**config.mk**
```make
export PLATFORM = asap7
export DESIGN_NAME = uart_instr_loader
export DESIGN_NICKNAME = d
export VERILOG_FILES = /design/src/rtl/uart_instr_loader_pkg.sv /design/src/rtl/uart_instr_loader_rx.sv /design/src/rtl/uart_instr_loader.sv
export SDC_FILE = /design/constraint.sdc
export NUM_CORES = 1
export LEC_CHECK = 0
export BUFFER_PORTS_ARGS = -buffer_cell BUFx2_ASAP7_75t_R
export CORE_ASPECT_RATIO = 0.7
export CORE_UTILIZATION = 60
export CORNER = BC
export DETAILED_ROUTE_END_ITERATION = 8
export PLACE_DENSITY = 0.91
export SLEW_MARGIN = 0
export SYNTH_ARGS = -nofsm -noshare
export SYNTH_HDL_FRONTEND = slang
export SYNTH_HIERARCHICAL = 1
export SYNTH_MINIMUM_KEEP_SIZE = 0
export SYNTH_SLANG_ARGS = --single-unit
```
**constraint.sdc**
```tcl
# times in ps, capacitances in fF
create_clock -name clock -period 470 [get_ports clock]
set_clock_uncertainty 20 [all_clocks]
set_input_delay 47 -clock clock [delete_from_list [all_inputs] [get_ports clock]]
set_output_delay 47 -clock clock [all_outputs]
set_load 0.5 [all_outputs]
```
**src/rtl/uart_instr_loader_pkg.sv**
```systemverilog
// Shared encodings for the UART program loader: loader FSM states,
// receiver states and 8N1 frame constants.
package uart_instr_loader_pkg;

  typedef enum logic [2:0] {
    ST_IDLE,
    ST_LEN_HI,
    ST_LEN_LO,
    ST_DATA,
    ST_DONE
  } ld_state_e;

  typedef enum logic [1:0] {
    RX_IDLE,
    RX_START,
    RX_DATA,
    RX_STOP
  } rx_state_e;

  localparam int UART_DATA_BITS = 8;
  localparam int UART_STOP_BITS = 1;
  localparam int BIT_CNT_W      = $clog2(UART_DATA_BITS);

endpackage

```
**src/rtl/uart_instr_loader_rx.sv**
```systemverilog
// 8N1 UART receiver, LSB first: 2-flop synchronizer, mid-bit sampling,
// one-cycle byte_valid on a good stop bit, one-cycle frame_err otherwise.
module uart_rx
  import uart_instr_loader_pkg::*;
#(
  parameter int CLKS_PER_BIT = 434
) (
  input  logic       clock,
  input  logic       reset,
  input  logic       rx,
  output logic [7:0] byte_out,
  output logic       byte_valid,
  output logic       frame_err
);

  localparam int CW = $clog2(CLKS_PER_BIT);
  localparam logic [CW-1:0] FULL_M1 = CW'(CLKS_PER_BIT - 1);
  localparam logic [CW-1:0] HALF_M1 = CW'(CLKS_PER_BIT / 2 - 1);

  logic [1:0]                sync_q, sync_d;
  logic                      prev_q, prev_d;
  rx_state_e                 st_q, st_d;
  logic [CW-1:0]             cnt_q, cnt_d;
  logic [BIT_CNT_W-1:0]      bit_q, bit_d;
  logic [UART_DATA_BITS-1:0] shreg_q, shreg_d;
  logic [7:0]                byte_q, byte_d;
  logic                      valid_q, valid_d;
  logic                      ferr_q, ferr_d;
  logic                      rx_s;

  assign rx_s = sync_q[1];

  always_comb begin
    sync_d  = {sync_q[0], rx};
    prev_d  = rx_s;
    st_d    = st_q;
    cnt_d   = cnt_q;
    bit_d   = bit_q;
    shreg_d = shreg_q;
    byte_d  = byte_q;
    valid_d = 1'b0;
    ferr_d  = 1'b0;
    case (st_q)
      RX_IDLE: begin
        if (prev_q && !rx_s) begin
          st_d  = RX_START;
          cnt_d = '0;
        end
      end
      RX_START: begin
        // A start bit that is high again at mid-bit is a glitch.
        if (cnt_q == HALF_M1) begin
          cnt_d = '0;
          bit_d = '0;
          st_d  = rx_s ? RX_IDLE : RX_DATA;
        end else begin
          cnt_d = cnt_q + 1'b1;
        end
      end
      RX_DATA: begin
        if (cnt_q == FULL_M1) begin
          cnt_d   = '0;
          shreg_d = {rx_s, shreg_q[UART_DATA_BITS-1:1]};
          if (bit_q == BIT_CNT_W'(UART_DATA_BITS - 1)) begin
            bit_d = '0;
            st_d  = RX_STOP;
          end else begin
            bit_d = bit_q + 1'b1;
          end
        end else begin
          cnt_d = cnt_q + 1'b1;
        end
      end
      RX_STOP: begin
        if (cnt_q == FULL_M1) begin
          cnt_d = '0;
          if (!rx_s) begin
            ferr_d = 1'b1;
            st_d   = RX_IDLE;
          end else if (bit_q == BIT_CNT_W'(UART_STOP_BITS - 1)) begin
            valid_d = 1'b1;
            byte_d  = shreg_q;
            st_d    = RX_IDLE;
          end else begin
            bit_d = bit_q + 1'b1;
          end
        end else begin
          cnt_d = cnt_q + 1'b1;
        end
      end
      default: st_d = RX_IDLE;
    endcase
  end

  always_ff @(posedge clock) begin
    if (reset) begin
      sync_q  <= 2'b11;
      prev_q  <= 1'b1;
      st_q    <= RX_IDLE;
      cnt_q   <= '0;
      bit_q   <= '0;
      shreg_q <= '0;
      byte_q  <= '0;
      valid_q <= 1'b0;
      ferr_q  <= 1'b0;
    end else begin
      sync_q  <= sync_d;
      prev_q  <= prev_d;
      st_q    <= st_d;
      cnt_q   <= cnt_d;
      bit_q   <= bit_d;
      shreg_q <= shreg_d;
      byte_q  <= byte_d;
      valid_q <= valid_d;
      ferr_q  <= ferr_d;
    end
  end

  assign byte_out   = byte_q;
  assign byte_valid = valid_q;
  assign frame_err  = ferr_q;

endmodule

```
**src/rtl/uart_instr_loader.sv**
```systemverilog
// Serial program loader: parses a big-endian word count plus words from the
// UART and emits one word-addressed imem write per assembled word.
module uart_instr_loader
  import uart_instr_loader_pkg::*;
#(
  parameter int CLKS_PER_BIT = 434,
  parameter int MEMORY_SIZE  = 64
) (
  input  logic        clock,
  input  logic        reset,
  input  logic        enable,
  input  logic        rx,
  output logic [31:0] address,
  output logic [31:0] data,
  output logic        write_enable,
  output logic        load_done,
  output logic        err_framing,
  output logic        err_overflow
);

  logic [7:0] rx_byte;
  logic       rx_valid;
  logic       rx_ferr;

  uart_rx #(.CLKS_PER_BIT(CLKS_PER_BIT)) u_rx (
    .clock      (clock),
    .reset      (reset),
    .rx         (rx),
    .byte_out   (rx_byte),
    .byte_valid (rx_valid),
    .frame_err  (rx_ferr)
  );

  ld_state_e   st_q, st_d;
  logic [15:0] len_q, len_d;
  logic [15:0] wcnt_q, wcnt_d;
  logic [1:0]  bcnt_q, bcnt_d;
  logic [31:0] data_q, data_d;
  logic [15:0] addr_q, addr_d;
  logic        we_q, we_d;
  logic        inc_q, inc_d;
  logic        done_q, done_d;
  logic        ferr_q, ferr_d;
  logic        ovf_q, ovf_d;
  logic [15:0] n_full;
  logic        addr_ok;

  assign n_full  = {len_q[15:8], rx_byte};
  assign addr_ok = {16'd0, addr_q} < MEMORY_SIZE;

  always_comb begin
    st_d   = st_q;
    len_d  = len_q;
    wcnt_d = wcnt_q;
    bcnt_d = bcnt_q;
    data_d = data_q;
    addr_d = addr_q;
    we_d   = 1'b0;
    inc_d  = 1'b0;
    done_d = done_q;
    ferr_d = ferr_q | rx_ferr;
    ovf_d  = ovf_q;
    // Losing enable wins over everything, including a byte landing this cycle.
    if (st_q != ST_IDLE && !enable) begin
      st_d   = ST_IDLE;
      len_d  = '0;
      wcnt_d = '0;
      bcnt_d = '0;
      addr_d = '0;
      done_d = 1'b0;
    end else begin
      if (inc_q) addr_d = addr_q + 16'd1;
      case (st_q)
        ST_IDLE: begin
          if (enable) st_d = ST_LEN_HI;
        end
        ST_LEN_HI: begin
          if (rx_valid) begin
            len_d[15:8] = rx_byte;
            st_d        = ST_LEN_LO;
          end
        end
        ST_LEN_LO: begin
          if (rx_valid) begin
            len_d = n_full;
            if (n_full == 16'd0) begin
              st_d   = ST_DONE;
              done_d = 1'b1;
            end else begin
              st_d = ST_DATA;
              if ({16'd0, n_full} > MEMORY_SIZE) ovf_d = 1'b1;
            end
          end
        end
        ST_DATA: begin
          if (rx_valid) begin
            data_d = {data_q[23:0], rx_byte};
            bcnt_d = bcnt_q + 2'd1;
            if (bcnt_q == 2'd3) begin
              we_d   = addr_ok;
              inc_d  = 1'b1;
              wcnt_d = wcnt_q + 16'd1;
            end
          end
          if (inc_q && wcnt_q == len_q) begin
            st_d   = ST_DONE;
            done_d = 1'b1;
          end
        end
        ST_DONE: st_d = ST_DONE;
        default: st_d = ST_IDLE;
      endcase
    end
  end

  always_ff @(posedge clock) begin
    if (reset) begin
      st_q   <= ST_IDLE;
      len_q  <= '0;
      wcnt_q <= '0;
      bcnt_q <= '0;
      data_q <= '0;
      addr_q <= '0;
      we_q   <= 1'b0;
      inc_q  <= 1'b0;
      done_q <= 1'b0;
      ferr_q <= 1'b0;
      ovf_q  <= 1'b0;
    end else begin
      st_q   <= st_d;
      len_q  <= len_d;
      wcnt_q <= wcnt_d;
      bcnt_q <= bcnt_d;
      data_q <= data_d;
      addr_q <= addr_d;
      we_q   <= we_d;
      inc_q  <= inc_d;
      done_q <= done_d;
      ferr_q <= ferr_d;
      ovf_q  <= ovf_d;
    end
  end

  assign address      = {16'd0, addr_q};
  assign data         = data_q;
  assign write_enable = we_q;
  assign load_done    = done_q;
  assign err_framing  = ferr_q;
  assign err_overflow = ovf_q;

endmodule

```
After elaboration in Yosys (flattened, before gate mapping)
Cells that the tools add are included.
{"block": "classes", "addsub": 5, "magnitude_cmp": 2, "n_eq_ne": 25, "n_mux": 35, "n_bitwise": 10, "reduce_logical": 30}
{"op": "3-bit 2-to-1 mux", "n": 11}
{"op": "16-bit by 1-bit adder with 16-bit output (second input constant)", "n": 2}
{"op": "9-bit 2-to-1 mux", "n": 3}
{"op": "9-bit one-hot mux with 3 select lines", "n": 1}
{"op": "16-bit equality test", "n": 1}
{"op": "16-bit by 7-bit greater-than comparator with 1-bit output (second input constant)", "n": 1}
{"op": "16-bit zero test", "n": 1}
{"op": "16-bit by 7-bit < comparator with 1-bit output (second input constant)", "n": 1}
{"op": "2-bit 2-to-1 mux", "n": 8}
{"op": "2-bit by 1-bit inequality test with 1-bit output (second input constant)", "n": 8}
{"op": "8-bit one-hot mux with 2 select lines", "n": 1}
{"op": "3-bit one-hot mux with 5 select lines", "n": 1}
{"op": "4-bit AND reduction", "n": 3}
{"op": "6-bit AND reduction", "n": 2}
{"op": "9-bit by 1-bit adder with 9-bit output (second input constant)", "n": 1}
{"op": "9-bit by 8-bit equality test with 1-bit output (second input constant)", "n": 1}
{"op": "9-bit equality test (second input constant)", "n": 1}
{"op": "1-bit NOT", "n": 9}
{"op": "3-bit one-hot mux with 3 select lines", "n": 1}
{"op": "3-bit AND reduction", "n": 3}
{"op": "8-bit 2-to-1 mux", "n": 1}
{"op": "2-bit inequality test (second input constant)", "n": 4}
{"op": "2-bit one-hot mux with 4 select lines", "n": 1}
{"op": "4-bit OR reduction", "n": 2}
{"op": "other kinds (22)", "n": 39}
{"block": "totals", "ff_bits": 125, "in_bits": 4, "out_inout_bits": 68, "word_cells": 128}

Longest topological paths before layout
Gate-level depths: netlist of run 1.
{"block": "depth", "word_depth": 5, "depth_mapped": 8, "mapped_depth_nobuf": 7}

Cells and area by module
The synthesis of run 1 kept the hierarchy.
{"mod": "uart_instr_loader", "instances": 1, "cells_per_inst": 455, "area_each_um2": 58.684, "seq_area_each_um2": 26.244}
{"mod": "uart_rx", "instances": 1, "cells_per_inst": 197, "area_each_um2": 25.121, "seq_area_each_um2": 10.206}

Least setup slack after synthesis of run 1
OpenSTA, ideal clock, no wires.
{"block": "synth_timing", "path_type": "register to register", "from": "register, netlist name st_q[2]", "to": "register wcnt_q[14]", "setup_ps": 15.2, "arrival_time_ps": 221.6, "required_time_ps": 434.8, "slack_ps": 213.2, "path_stages_with_launch": 8, "path_buffers": 1, "path_cell_list": "DFFHQNx1 INVx1 OR5x1 BUFx3 OR5x1 OR4x1 OAI21x1 AND3x2"}
{"element": "to (signal assigned)", "line_no": "uart_instr_loader.sv:132", "rtl": "wcnt_q <= wcnt_d;"}
{"element": "to (decl)", "line_no": "uart_instr_loader.sv:36", "rtl": "logic [15:0] wcnt_q, wcnt_d;"}

Final worst setup path of run 1
{"block": "layout_timing", "from": "register u_rx.valid_q, in the netlist u_rx/byte_valid", "to": "register wcnt_q[14]"}
{"block": "layout_between", "elab_chain_cells": 1}
{"element": "from (decl)", "line_no": "uart_instr_loader_rx.sv:27", "rtl": "logic valid_q, valid_d;"}
{"element": "from (signal assigned)", "line_no": "uart_instr_loader_rx.sv:114", "rtl": "valid_q <= valid_d;"}
{"element": "3-bit AND reduction (no source line)"}
No other way between the ends.
A chain may end at the register's enable or synchronous reset.

==> impl_metrics.toml, run 1 <==
[drt]
routed_wl_um = 1470
vias = 5816
drc = 0
first_pass_iters = 4
vias_per_cell = 7.36
wl_per_cell_um = 1.87
drtAntennaViolNets = 0
drt_iter0_drc = 204

[power]
total_power_mw = 1.00
vdd_ir_drop_max_v = 0.00374
p_per_area_nw_per_um2 = 10700
leakagePower_nw = 63.7

[synthesis]
synth_top_area_share_pct = 43.5
synth_flop_cell = "DFFHQNx1"
ys_seq_elements = 125
synthTopCellsByArea = "DFFHQNx1, OA211x2, NAND2x1"
syn_area_per_cell_um2 = 0.129
yosys-top-cells-count = "DFFHQNx1, INVx1, NAND2x1"
syn_inst = 652
synthesis.area_um2 = 83.8
synth.largest_area_cell = "DFFHQNx1"
synth_cell_types = 37
async_flop_share_pct = 0
synth-seq-area-share_pct = 43.5
ys.warnings.count = 33
yosysMostFrequentCell = "DFFHQNx1"

[cts]
clkSinkCount = 125
cts_tree = "built"
cts_buffers = 17
cts_setup_buffers = 0
root_buffer = "BUFx4"
clk_pin_slew_ps = 11
cts_max_level = 4
clk_latency_ps = 63
clockBufferDepth = 2

[worst_setup_path]
cp_max_fo = 14
reg2reg_depth = 7
startpoint_type = "flip-flop"
required_ps = 504
reg2reg_to = "wcnt_q[14]"
worstSetupPathType = "reg2reg"
r2r_setup_slack_ps = 182
rr_startpoint = "u_rx/byte_valid"
worstSetupEndpointType = "flip-flop"
arrival_ps = 322

[floorplanning]
die_area_um2 = 192
dieHeight_um = 11.9
rows = 36
dieWidth_um = 16.1
num_io_pins = 72
start_util_pct = 61.2
core_area_um2 = 137

[sta]
slew_viol_final = 0
tightest_slew_ps = 156
finalSetupViolations = 0
holdWs_ps = 4.41
period_share_pct = 61.3
max_freq_ghz = 3.47
tns_ps = 0
finalCriticalPeriod_ps = 288
grt_setup_unrepaired = "false"
finalHoldViolCount = 0
relSlewSlack_pct = 51.2

[hold_path]
whs_endpoint = "load_done"
hold_depth = 4
hold_path_class = "in2reg"
min-delay-start = "enable"

[grt]
grt_max_degree = 36
first_global_vias = 5322
grt_use_total_pct = 9.57
grt_pass1_wl_um = 2400
grt.overflow.total = 0

[place]
gp_congestion = 0.555
io_buffer_count = 55
post-place-cells = 752
hpwl_um = 1050

[status]
status = "finished, final reports clean"

[cells_and_area]
post-route-util_pct = 68.4
diodes = 0
finalNonFillerCells = 790
regArea_um2 = 36.5
final_layout_size_suffix_gt1_share_pct = 31.6
multi_input_area_um2 = 38.8
fill_cells = 614
fin_nets = 709
area_growth_pct = 11.8

[flow_run]
max-cap-violations = 0
[final cells by class]
class / count / area share [%]
clock buffers: 28 / 6.27
clock inverters: 4 / 0.358
inverters: 110 / 5.13
multi-input cells: 372 / 41.4
flip-flops and latches: 125 / 38.9
well taps: 72 / 2.24
tie cells: 16 / 0.747
repair buffers: 63 / 4.99
[sequential cells by signal, summed over array words and instances (netlist names)]
signal and count:
load_done 1, addr_q 16, err_overflow 1, u_rx/cnt_q 9, u_rx/st_q 2, u_rx/shreg_q 8, len_q 16, write_enable 1
bcnt_q 2, u_rx/bit_q 3, err_framing 1, data 32, st_q 3, u_rx/prev_q 1, u_rx/sync_q 2, wcnt_q 16
u_rx/byte_out 8, u_rx/byte_valid 1, u_rx/frame_err 1, inc_q 1
[cell families (layout without fill, tap and decap cells)]
kind of cell	Yosys count	in the layout	synth area share, %
XOR/XNOR	17	17	3.29
AND/OR/NAND/NOR	232	232	25.4
AO/OA/AOI/OAI	123	123	17.6
flip-flops	125	125	43.5
other	1	16	0.0522
buffers and inverters	154	205	10.2
[per-stage QoR]
stage / area [µm²] / setup slack (ps)
3_3_place_gp: 87.1 / 186
3_5_place_dp: 87.1 / 181
4_1_cts: 93.7 / 184
2_1_floorplan: 84.5 / 213
5_1_grt: 93.7 / 174
6_report: 93.7 / 182
[report_power, final]
part / switching (mW) / internal [mW] / total [mW]
Sequential: 0.00810 / 0.410 / 0.418
Clock: 0.173 / 0.354 / 0.527
Combinational: 0.0355 / 0.0197 / 0.0552
[worst max-delay path, stage by stage (launching register included)]
cell and delay (ps):
DFFHQNx1 35, INVx1 36, INVx1 16, OR5x1 51, OR5x1 49, OR4x1 40, OAI21x1 12, AND3x2 21
[what timing repair did]
action / CTS / global route
hold buffers: 5 / 1
resized for setup: 0 / 0
hold endpoints to repair: 3 / 1
endpoints found under the setup margin: 0 / 0
[metal layers]
metal	global-route usage, %	routed length (µm)	vias up
M7	0	0	-
M6	0	0	0
M5	3.40	46	0
M4	3.48	156	54
M3	18.0	699	367
M2	22.1	571	3116
M1	-	-	2279
[cells in the final DEF (no fill, tap or decap), drive strengths merged]
cell type and count:
XNOR2 7, OR4 21, OR2 20, AND3 40, AO221 2, TIELO 16
OA31 2, AO21 17, AND5 3, INV 114, AOI21 3, DFFHQN 125
OR3 23, AO222 1, AND4 7, BUF 91, AO31 2, OA21 5
AND2 16, AOI22 1, OA211 69, XOR2 10, OR5 12, AO22 5
NAND2 77, NOR3 1, AOI211 3, OAI22 4, NOR2 12, OAI21 9
[how the worst max path moves through the flow]
stage                    start         end  slack, ps  depth (start not counted)
6_report       u_rx/byte_valid  wcnt_q[14]        182                          7
5_1_grt        u_rx/byte_valid  wcnt_q[14]        174                          7
4_1_cts        u_rx/byte_valid  wcnt_q[14]        184                          7
3_5_place_dp   u_rx/byte_valid  wcnt_q[14]        181                          7
3_3_place_gp   u_rx/byte_valid  wcnt_q[14]        186                          7
2_1_floorplan          st_q[2]  wcnt_q[14]        213                          7
Note: power is estimated with default switching activity, not from simulation.
==> run 2, diff against run 1 <==
--- a/config.mk
+++ b/config.mk
@@ -7,10 +7,10 @@
 export LEC_CHECK = 0
 export BUFFER_PORTS_ARGS = -buffer_cell BUFx2_ASAP7_75t_R
 export CORE_ASPECT_RATIO = 0.7
-export CORE_UTILIZATION = 60
+export CORE_UTILIZATION = 53
 export CORNER = BC
 export DETAILED_ROUTE_END_ITERATION = 8
-export PLACE_DENSITY = 0.91
+export PLACE_DENSITY = 0.86
 export SLEW_MARGIN = 0
 export SYNTH_ARGS = -nofsm -noshare
 export SYNTH_HDL_FRONTEND = slang
==> constraint.sdc (replaced) <==
# times in ps, capacitances in fF
create_clock -name clock -period 260 [get_ports clock]
set_clock_uncertainty 20 [all_clocks]
set_input_delay 26 -clock clock [delete_from_list [all_inputs] [get_ports clock]]
set_output_delay 26 -clock clock [all_outputs]
set_load 0.5 [all_outputs]
==> run 2 against run 1 <==
Critical path depth unchanged. Worst setup slack got worse by 160 ps. Hold slack better by 1.6 ps. Sequential cell count stayed put. First-iteration DRC count increased by 3.4%. Total power grew 93%. Via count increased by 0.26%. Maximum frequency increased by 21%. Utilization down 5.3 points. Largest cell class unchanged. Highest routed layer unchanged.
==> impl_metrics.toml, run 2 (same netlist as run 1, synthesis figures left out) <==
[floorplanning]
core_area_um2 = 153
start_util_pct = 54.6
num_io_pins = 72
rows = 38
die_area_um2 = 213
dieWidth_um = 17.0
dieHeight_um = 12.5

[cells_and_area]
fin_nets = 735
diodes = 0
fill_cells = 703
post-route-util_pct = 63.1
final_common_cell = "DFFHQNx1"
layout_common_cells = "DFFHQNx1, INVx1, NAND2x1"
largest_reg_flops = 32
finalNonFillerCells = 819
final_layout_size_suffix_gt1_share_pct = 33.9
area_growth_pct = 15.6

[grt]
grt_pass1_wl_um = 2490
first_global_vias = 5438
grt_max_degree = 35
grt_use_total_pct = 9.02
grt.overflow.total = 0

[worst_setup_path]
worstSetupPathType = "reg2reg"
crit_buf_inv = 1
startpoint_type = "flip-flop"
arrival_ps = 270
required_ps = 292
crit_family = "simple AND/OR/NAND/NOR gates"
cp_max_fo = 4
max_stage_delay_ps = 38
crit_path_cell_trace = "OR4x1, OR4x1, OR5x1, BUFx3, OR3x1, NAND2x1, AND3x1"
worstSetupEndpointType = "flip-flop"
cp_common_cell = "OR4x1"
slowest_stage = "DFFHQNx1"

[flow_run]
max-cap-violations = 0

[sta]
relSlewSlack_pct = 71.5
grt_setup_unrepaired = "false"
tightest_slew_ps = 91.2
finalCriticalPeriod_ps = 238
period_share_pct = 91.7
tns_ps = 0
finalSetupViolations = 0
finalHoldViolCount = 0
slew_viol_final = 0
max_freq_ghz = 4.19

[place]
post-place-cells = 778
gp_congestion = 0.561
hpwl_um = 1070
io_buffer_count = 55

[drt]
vias_per_cell = 7.12
wl_per_cell_um = 1.88
vias = 5831
drc = 0
routed_wl_um = 1540
drtAntennaViolNets = 0
first_pass_iters = 3
drt_iter0_drc = 211

[power]
power_switching_mw = 0.394
leakagePower_nw = 67.7
power_frac_seq_pct = 38.9
vdd_ir_drop_max_v = 0.00718
internal-power_mw = 1.54
swShare_pct = 20.4
p_per_area_nw_per_um2 = 19900
comb_power_share_pct = 6.0
clkPwrFrac_pct = 55.1

[cts]
clockBufferDepth = 2
clk_latency_ps = 62
cts_max_level = 4
root_buffer = "BUFx4"
cts_tree = "built"
cts_resized = 0
clkSinkCount = 125
clk_pin_slew_ps = 11
cts_buffers = 17

[status]
status = "finished, final reports clean"

[hold_path]
hold_path_class = "in2reg"
-- run 2: final timing paths --
check | start | endpoint | slack (ps) | cells past startpoint
worst min-delay path | rx | u_rx/sync_q[0] | 6 | 6
worst max-delay path | wcnt_q[3] | wcnt_q[12] | 22 | 7
worst min register to register | u_rx/sync_q[0] | u_rx/sync_q[1] | 11 | 1
worst max register to register | wcnt_q[3] | wcnt_q[12] | 22 | 7
-- run 2: layer usage --
layer	routed length (µm)	GRT usage, %
M5	55	3.00
M7	0	0
M2	608	20.9
M4	149	3.12
M6	0	0
M3	729	17.2
-- run 2: final cells by class --
cell class | instances | area (µm²) | share of cell area [%]
multi-input cells | 372 | 38.8 | 40.0
flip-flops and latches | 125 | 36.5 | 37.6
repair buffers | 89 | 6.90 | 7.12
clock buffers | 29 | 6.84 | 7.06
inverters | 110 | 4.81 | 4.97
well taps | 76 | 2.22 | 2.29
tie cells | 16 | 0.700 | 0.723
clock inverters | 2 | 0.146 | 0.151
-- run 2: timing repair --
item,in CTS,in global routing
endpoints found under the setup margin,0,0
hold endpoints to repair,12,0
setup buffers,0,0
hold buffers,10,0
-- run 2: per-stage QoR --
step	power [mW]	worst slack [ps]	instance area (µm²)	hold slack [ps]
2_1_floorplan	0.873	3.20	84.5	10.0
3_3_place_gp	0.879	23.2	89.1	10.6
6_report	1.93	21.6	96.8	6.04
5_1_grt	1.96	19.4	96.8	4.12
4_1_cts	1.93	24.0	96.8	4.26
3_5_place_dp	0.882	19.8	89.1	10.6
-- run 2: power groups by stage --
stage | sequential [mW] | clock [mW] | combinational [mW]
2_1_floorplan | 0.771 | 0 | 0.102
3_3_place_gp | 0.771 | 0 | 0.108
3_5_place_dp | 0.772 | 0 | 0.110
4_1_cts | 0.750 | 1.07 | 0.115
5_1_grt | 0.750 | 1.09 | 0.122
6_report | 0.750 | 1.06 | 0.116
-- run 2: tightest hold or removal path, stage by stage --
cell and delay, ps:
BUFx2 10, BUFx2 12, BUFx2 12, BUFx2 12, OR2x2 14, BUFx2 12
==> run 3, diff against run 2 <==
--- a/config.mk
+++ b/config.mk
@@ -5,9 +5,10 @@
 export SDC_FILE = /design/constraint.sdc
 export NUM_CORES = 1
 export LEC_CHECK = 0
+export ABC_AREA = 1
 export BUFFER_PORTS_ARGS = -buffer_cell BUFx2_ASAP7_75t_R
 export CORE_ASPECT_RATIO = 0.7
-export CORE_UTILIZATION = 53
+export CORE_UTILIZATION = 54
 export CORNER = BC
 export DETAILED_ROUTE_END_ITERATION = 8
 export PLACE_DENSITY = 0.86
==> run 3 against run 2 <==
Critical endpoint is now wcnt_q[10]. Register-to-register slack got worse by 8 ps. Via count up 4.3%. Count of clock-buffer cells in the layout is 12 lower. Global-route usage is 0.59 points lower. Combinational power rose by 85%. Critical path depth increased by 3. Synthesized cell count rose by 13%. Non-clock buffer count is 14 lower.
==> impl_metrics.toml, run 3 <==
[sta]
finalHoldViolCount = 0
period_share_pct = 94.7
tightest_slew_ps = 111
max_freq_ghz = 4.06
finalSetupViolations = 0
grt_setup_unrepaired = "false"
relSlewSlack_pct = 65.4
setup_slack_ps = 13.9
finalCriticalPeriod_ps = 246
holdWs_ps = 2.38
slew_viol_final = 0
tns_ps = 0

[hold_path]
min-delay-start = "reset"
hold_path_class = "in2reg"
hold_depth = 5
whs_endpoint = "u_rx/byte_out[2]"

[drt]
wl_per_cell_um = 1.70
routed_wl_um = 1520
wl_m4_um = 168
first_pass_iters = 4
drt_iter0_drc = 95
drc = 0
drtAntennaViolNets = 0
vias_per_cell = 6.80
m3_length_um = 683
vias = 6084
wl_m2_um = 628

[synthesis]
synthesis.area_um2 = 92.6
ys.warnings.count = 33
synth-seq-area-share_pct = 39.4
yosysMostFrequentCell = "INVx1"
async_flop_share_pct = 0
synth_flop_cell = "DFFHQNx1"
yosys.area_share.adder_pct = 0
syn_area_per_cell_um2 = 0.125
synth_comb_area_leader = "simple AND/OR/NAND/NOR gates"
synth_compound_area_share_pct = 18.8
yosys.area_share.simple_pct = 27.6
synth_cell_types = 34
synth.largest_area_cell = "DFFHQNx1"
syn_inst = 738
yosys-top-cells-count = "INVx1, DFFHQNx1, NAND2x1"
ys_seq_elements = 125
synth_top_area_share_pct = 39.4
synthXorXnorAreaFrac_pct = 3.81
synthTopCellsByArea = "DFFHQNx1, NAND2x1, INVx1"

[cells_and_area]
diodes = 0
finalNonFillerCells = 895
fill_cells = 761
final_area_um2 = 104
final_layout_size_suffix_gt1_share_pct = 26.1
layout_common_cells = "INVx1, DFFHQNx1, NAND2x1"
largest_reg_flops = 32
area_growth_pct = 12.4
post-route-util_pct = 61.7
final_common_cell = "INVx1"
fin_nets = 806

[worst_setup_path]
crit_buf_inv = 2
rr_startpoint = "st_q[2]"
crit_family = "simple AND/OR/NAND/NOR gates"
r2r_setup_slack_ps = 14
reg2reg_to = "wcnt_q[10]"
crit_path_cell_trace = "INVx4, NOR2x2, AND3x4, NAND2x2, NOR3x2, NAND2x2, INVx4, NAND2x2, AND2x2, AND2x4"
cp_common_cell = "NAND2x2"
max_stage_delay_ps = 52
cp_max_fo = 8
reg2reg_depth = 10
slowest_stage = "DFFHQNx1"
worstSetupPathType = "reg2reg"
worstSetupEndpointType = "flip-flop"
startpoint_type = "flip-flop"
arrival_ps = 280
required_ps = 293

[cts]
root_buffer = "BUFx4"
clk_pin_slew_ps = 13
cts_setup_buffers = 0
clkSinkCount = 125
clockBufferDepth = 2
clk_latency_ps = 63
cts_tree = "built"
cts_buffers = 17
cts_resized = 0
cts_max_level = 4

[power]
leakagePower_nw = 67.3
total_power_mw = 1.78
p_per_area_nw_per_um2 = 17100
vdd_ir_drop_max_v = 0.00805

[grt]
grt_max_degree = 39
grt.overflow.total = 0
first_global_vias = 5439
grt_use_total_pct = 8.43
grt_pass1_wl_um = 2500

[place]
io_buffer_count = 55
place_ws_ps = 15.1
post-place-cells = 853
hpwl_um = 1110
gp_congestion = 0.561
place_area_um2 = 96.9

[floorplanning]
rows = 40
dieWidth_um = 17.7
core_area_um2 = 169
die_area_um2 = 229
dieHeight_um = 13.0
num_io_pins = 72
start_util_pct = 54.9

[flow_run]
max-cap-violations = 0

[status]
status = "finished, final reports clean"
## run 3: changes by cell type after synthesis, moves of 7 or more
cell / previous run / this run
AND3x1: 39 / 32
AOI21x1: 3 / 42
INVx1: 110 / 130
NAND2x1: 77 / 99
NAND3x1: 0 / 24
NOR2x1: 12 / 54
OA211x2: 69 / 41
OA21x2: 5 / 12
OAI21x1: 9 / 34
OR2x2: 20 / 4
OR3x1: 23 / 0
OR4x1: 20 / 3
OR5x1: 12 / 2
## run 3: how the worst max path moves through the flow
stage	startpoint	cells after the start	to
2_1_floorplan	st_q[2]	10	wcnt_q[10]
3_3_place_gp	st_q[2]	10	wcnt_q[10]
3_5_place_dp	st_q[2]	10	wcnt_q[10]
4_1_cts	st_q[2]	10	wcnt_q[10]
5_1_grt	st_q[2]	10	wcnt_q[10]
6_report	st_q[2]	10	wcnt_q[10]
## run 3: kinds of logic (layout without fill, tap and decap cells)
kind of cell           count (synthesis)  count (layout)
AND/OR/NAND/NOR                      256             256
buffers and inverters                180             242
AO/OA/AOI/OAI                        154             154
XOR/XNOR                              22              22
other                                  1              16
flip-flops                           125             125
## run 3: worst min-delay path, cell delays in order
cell and delay (ps):
BUFx2 10, BUFx2 11, BUFx2 17, BUFx2 23, AOI21x1 8
## run 3: report_power, final
part | internal (mW) | switching, mW | total [mW]
combinational | 0.0707 | 0.144 | 0.215
sequential | 0.743 | 0.0140 | 0.757
clock | 0.417 | 0.390 | 0.807
total | 1.23 | 0.548 | 1.78
## run 3: layout make-up
type                            instances  area (µm²)  area share [%]
Clock inverter                         15        3.05            2.93
Clock buffer                           17        3.37            3.24
Timing Repair Buffer                   75        5.67            5.45
Sequential cell                       125        36.5            35.0
Tie cell                               16       0.700           0.672
Multi-Input combinational cell        432        46.5            44.6
Inverter                              135        6.04            5.80
Tap cell                               80        2.33            2.24
## run 3: what timing repair did
item	CTS	global route
hold endpoints to repair	19	0
hold buffers	10	0
endpoints found under the setup margin	0	0
## run 3: per-layer routing
metal,GRT usage (%),share of wire (%),up-vias
M7,0,0,-
M6,0,0,0
M5,2.27,2.7,2
M4,3.10,11,60
M3,15.3,45,349
M2,20.9,41,3220
M1,-,-,2453
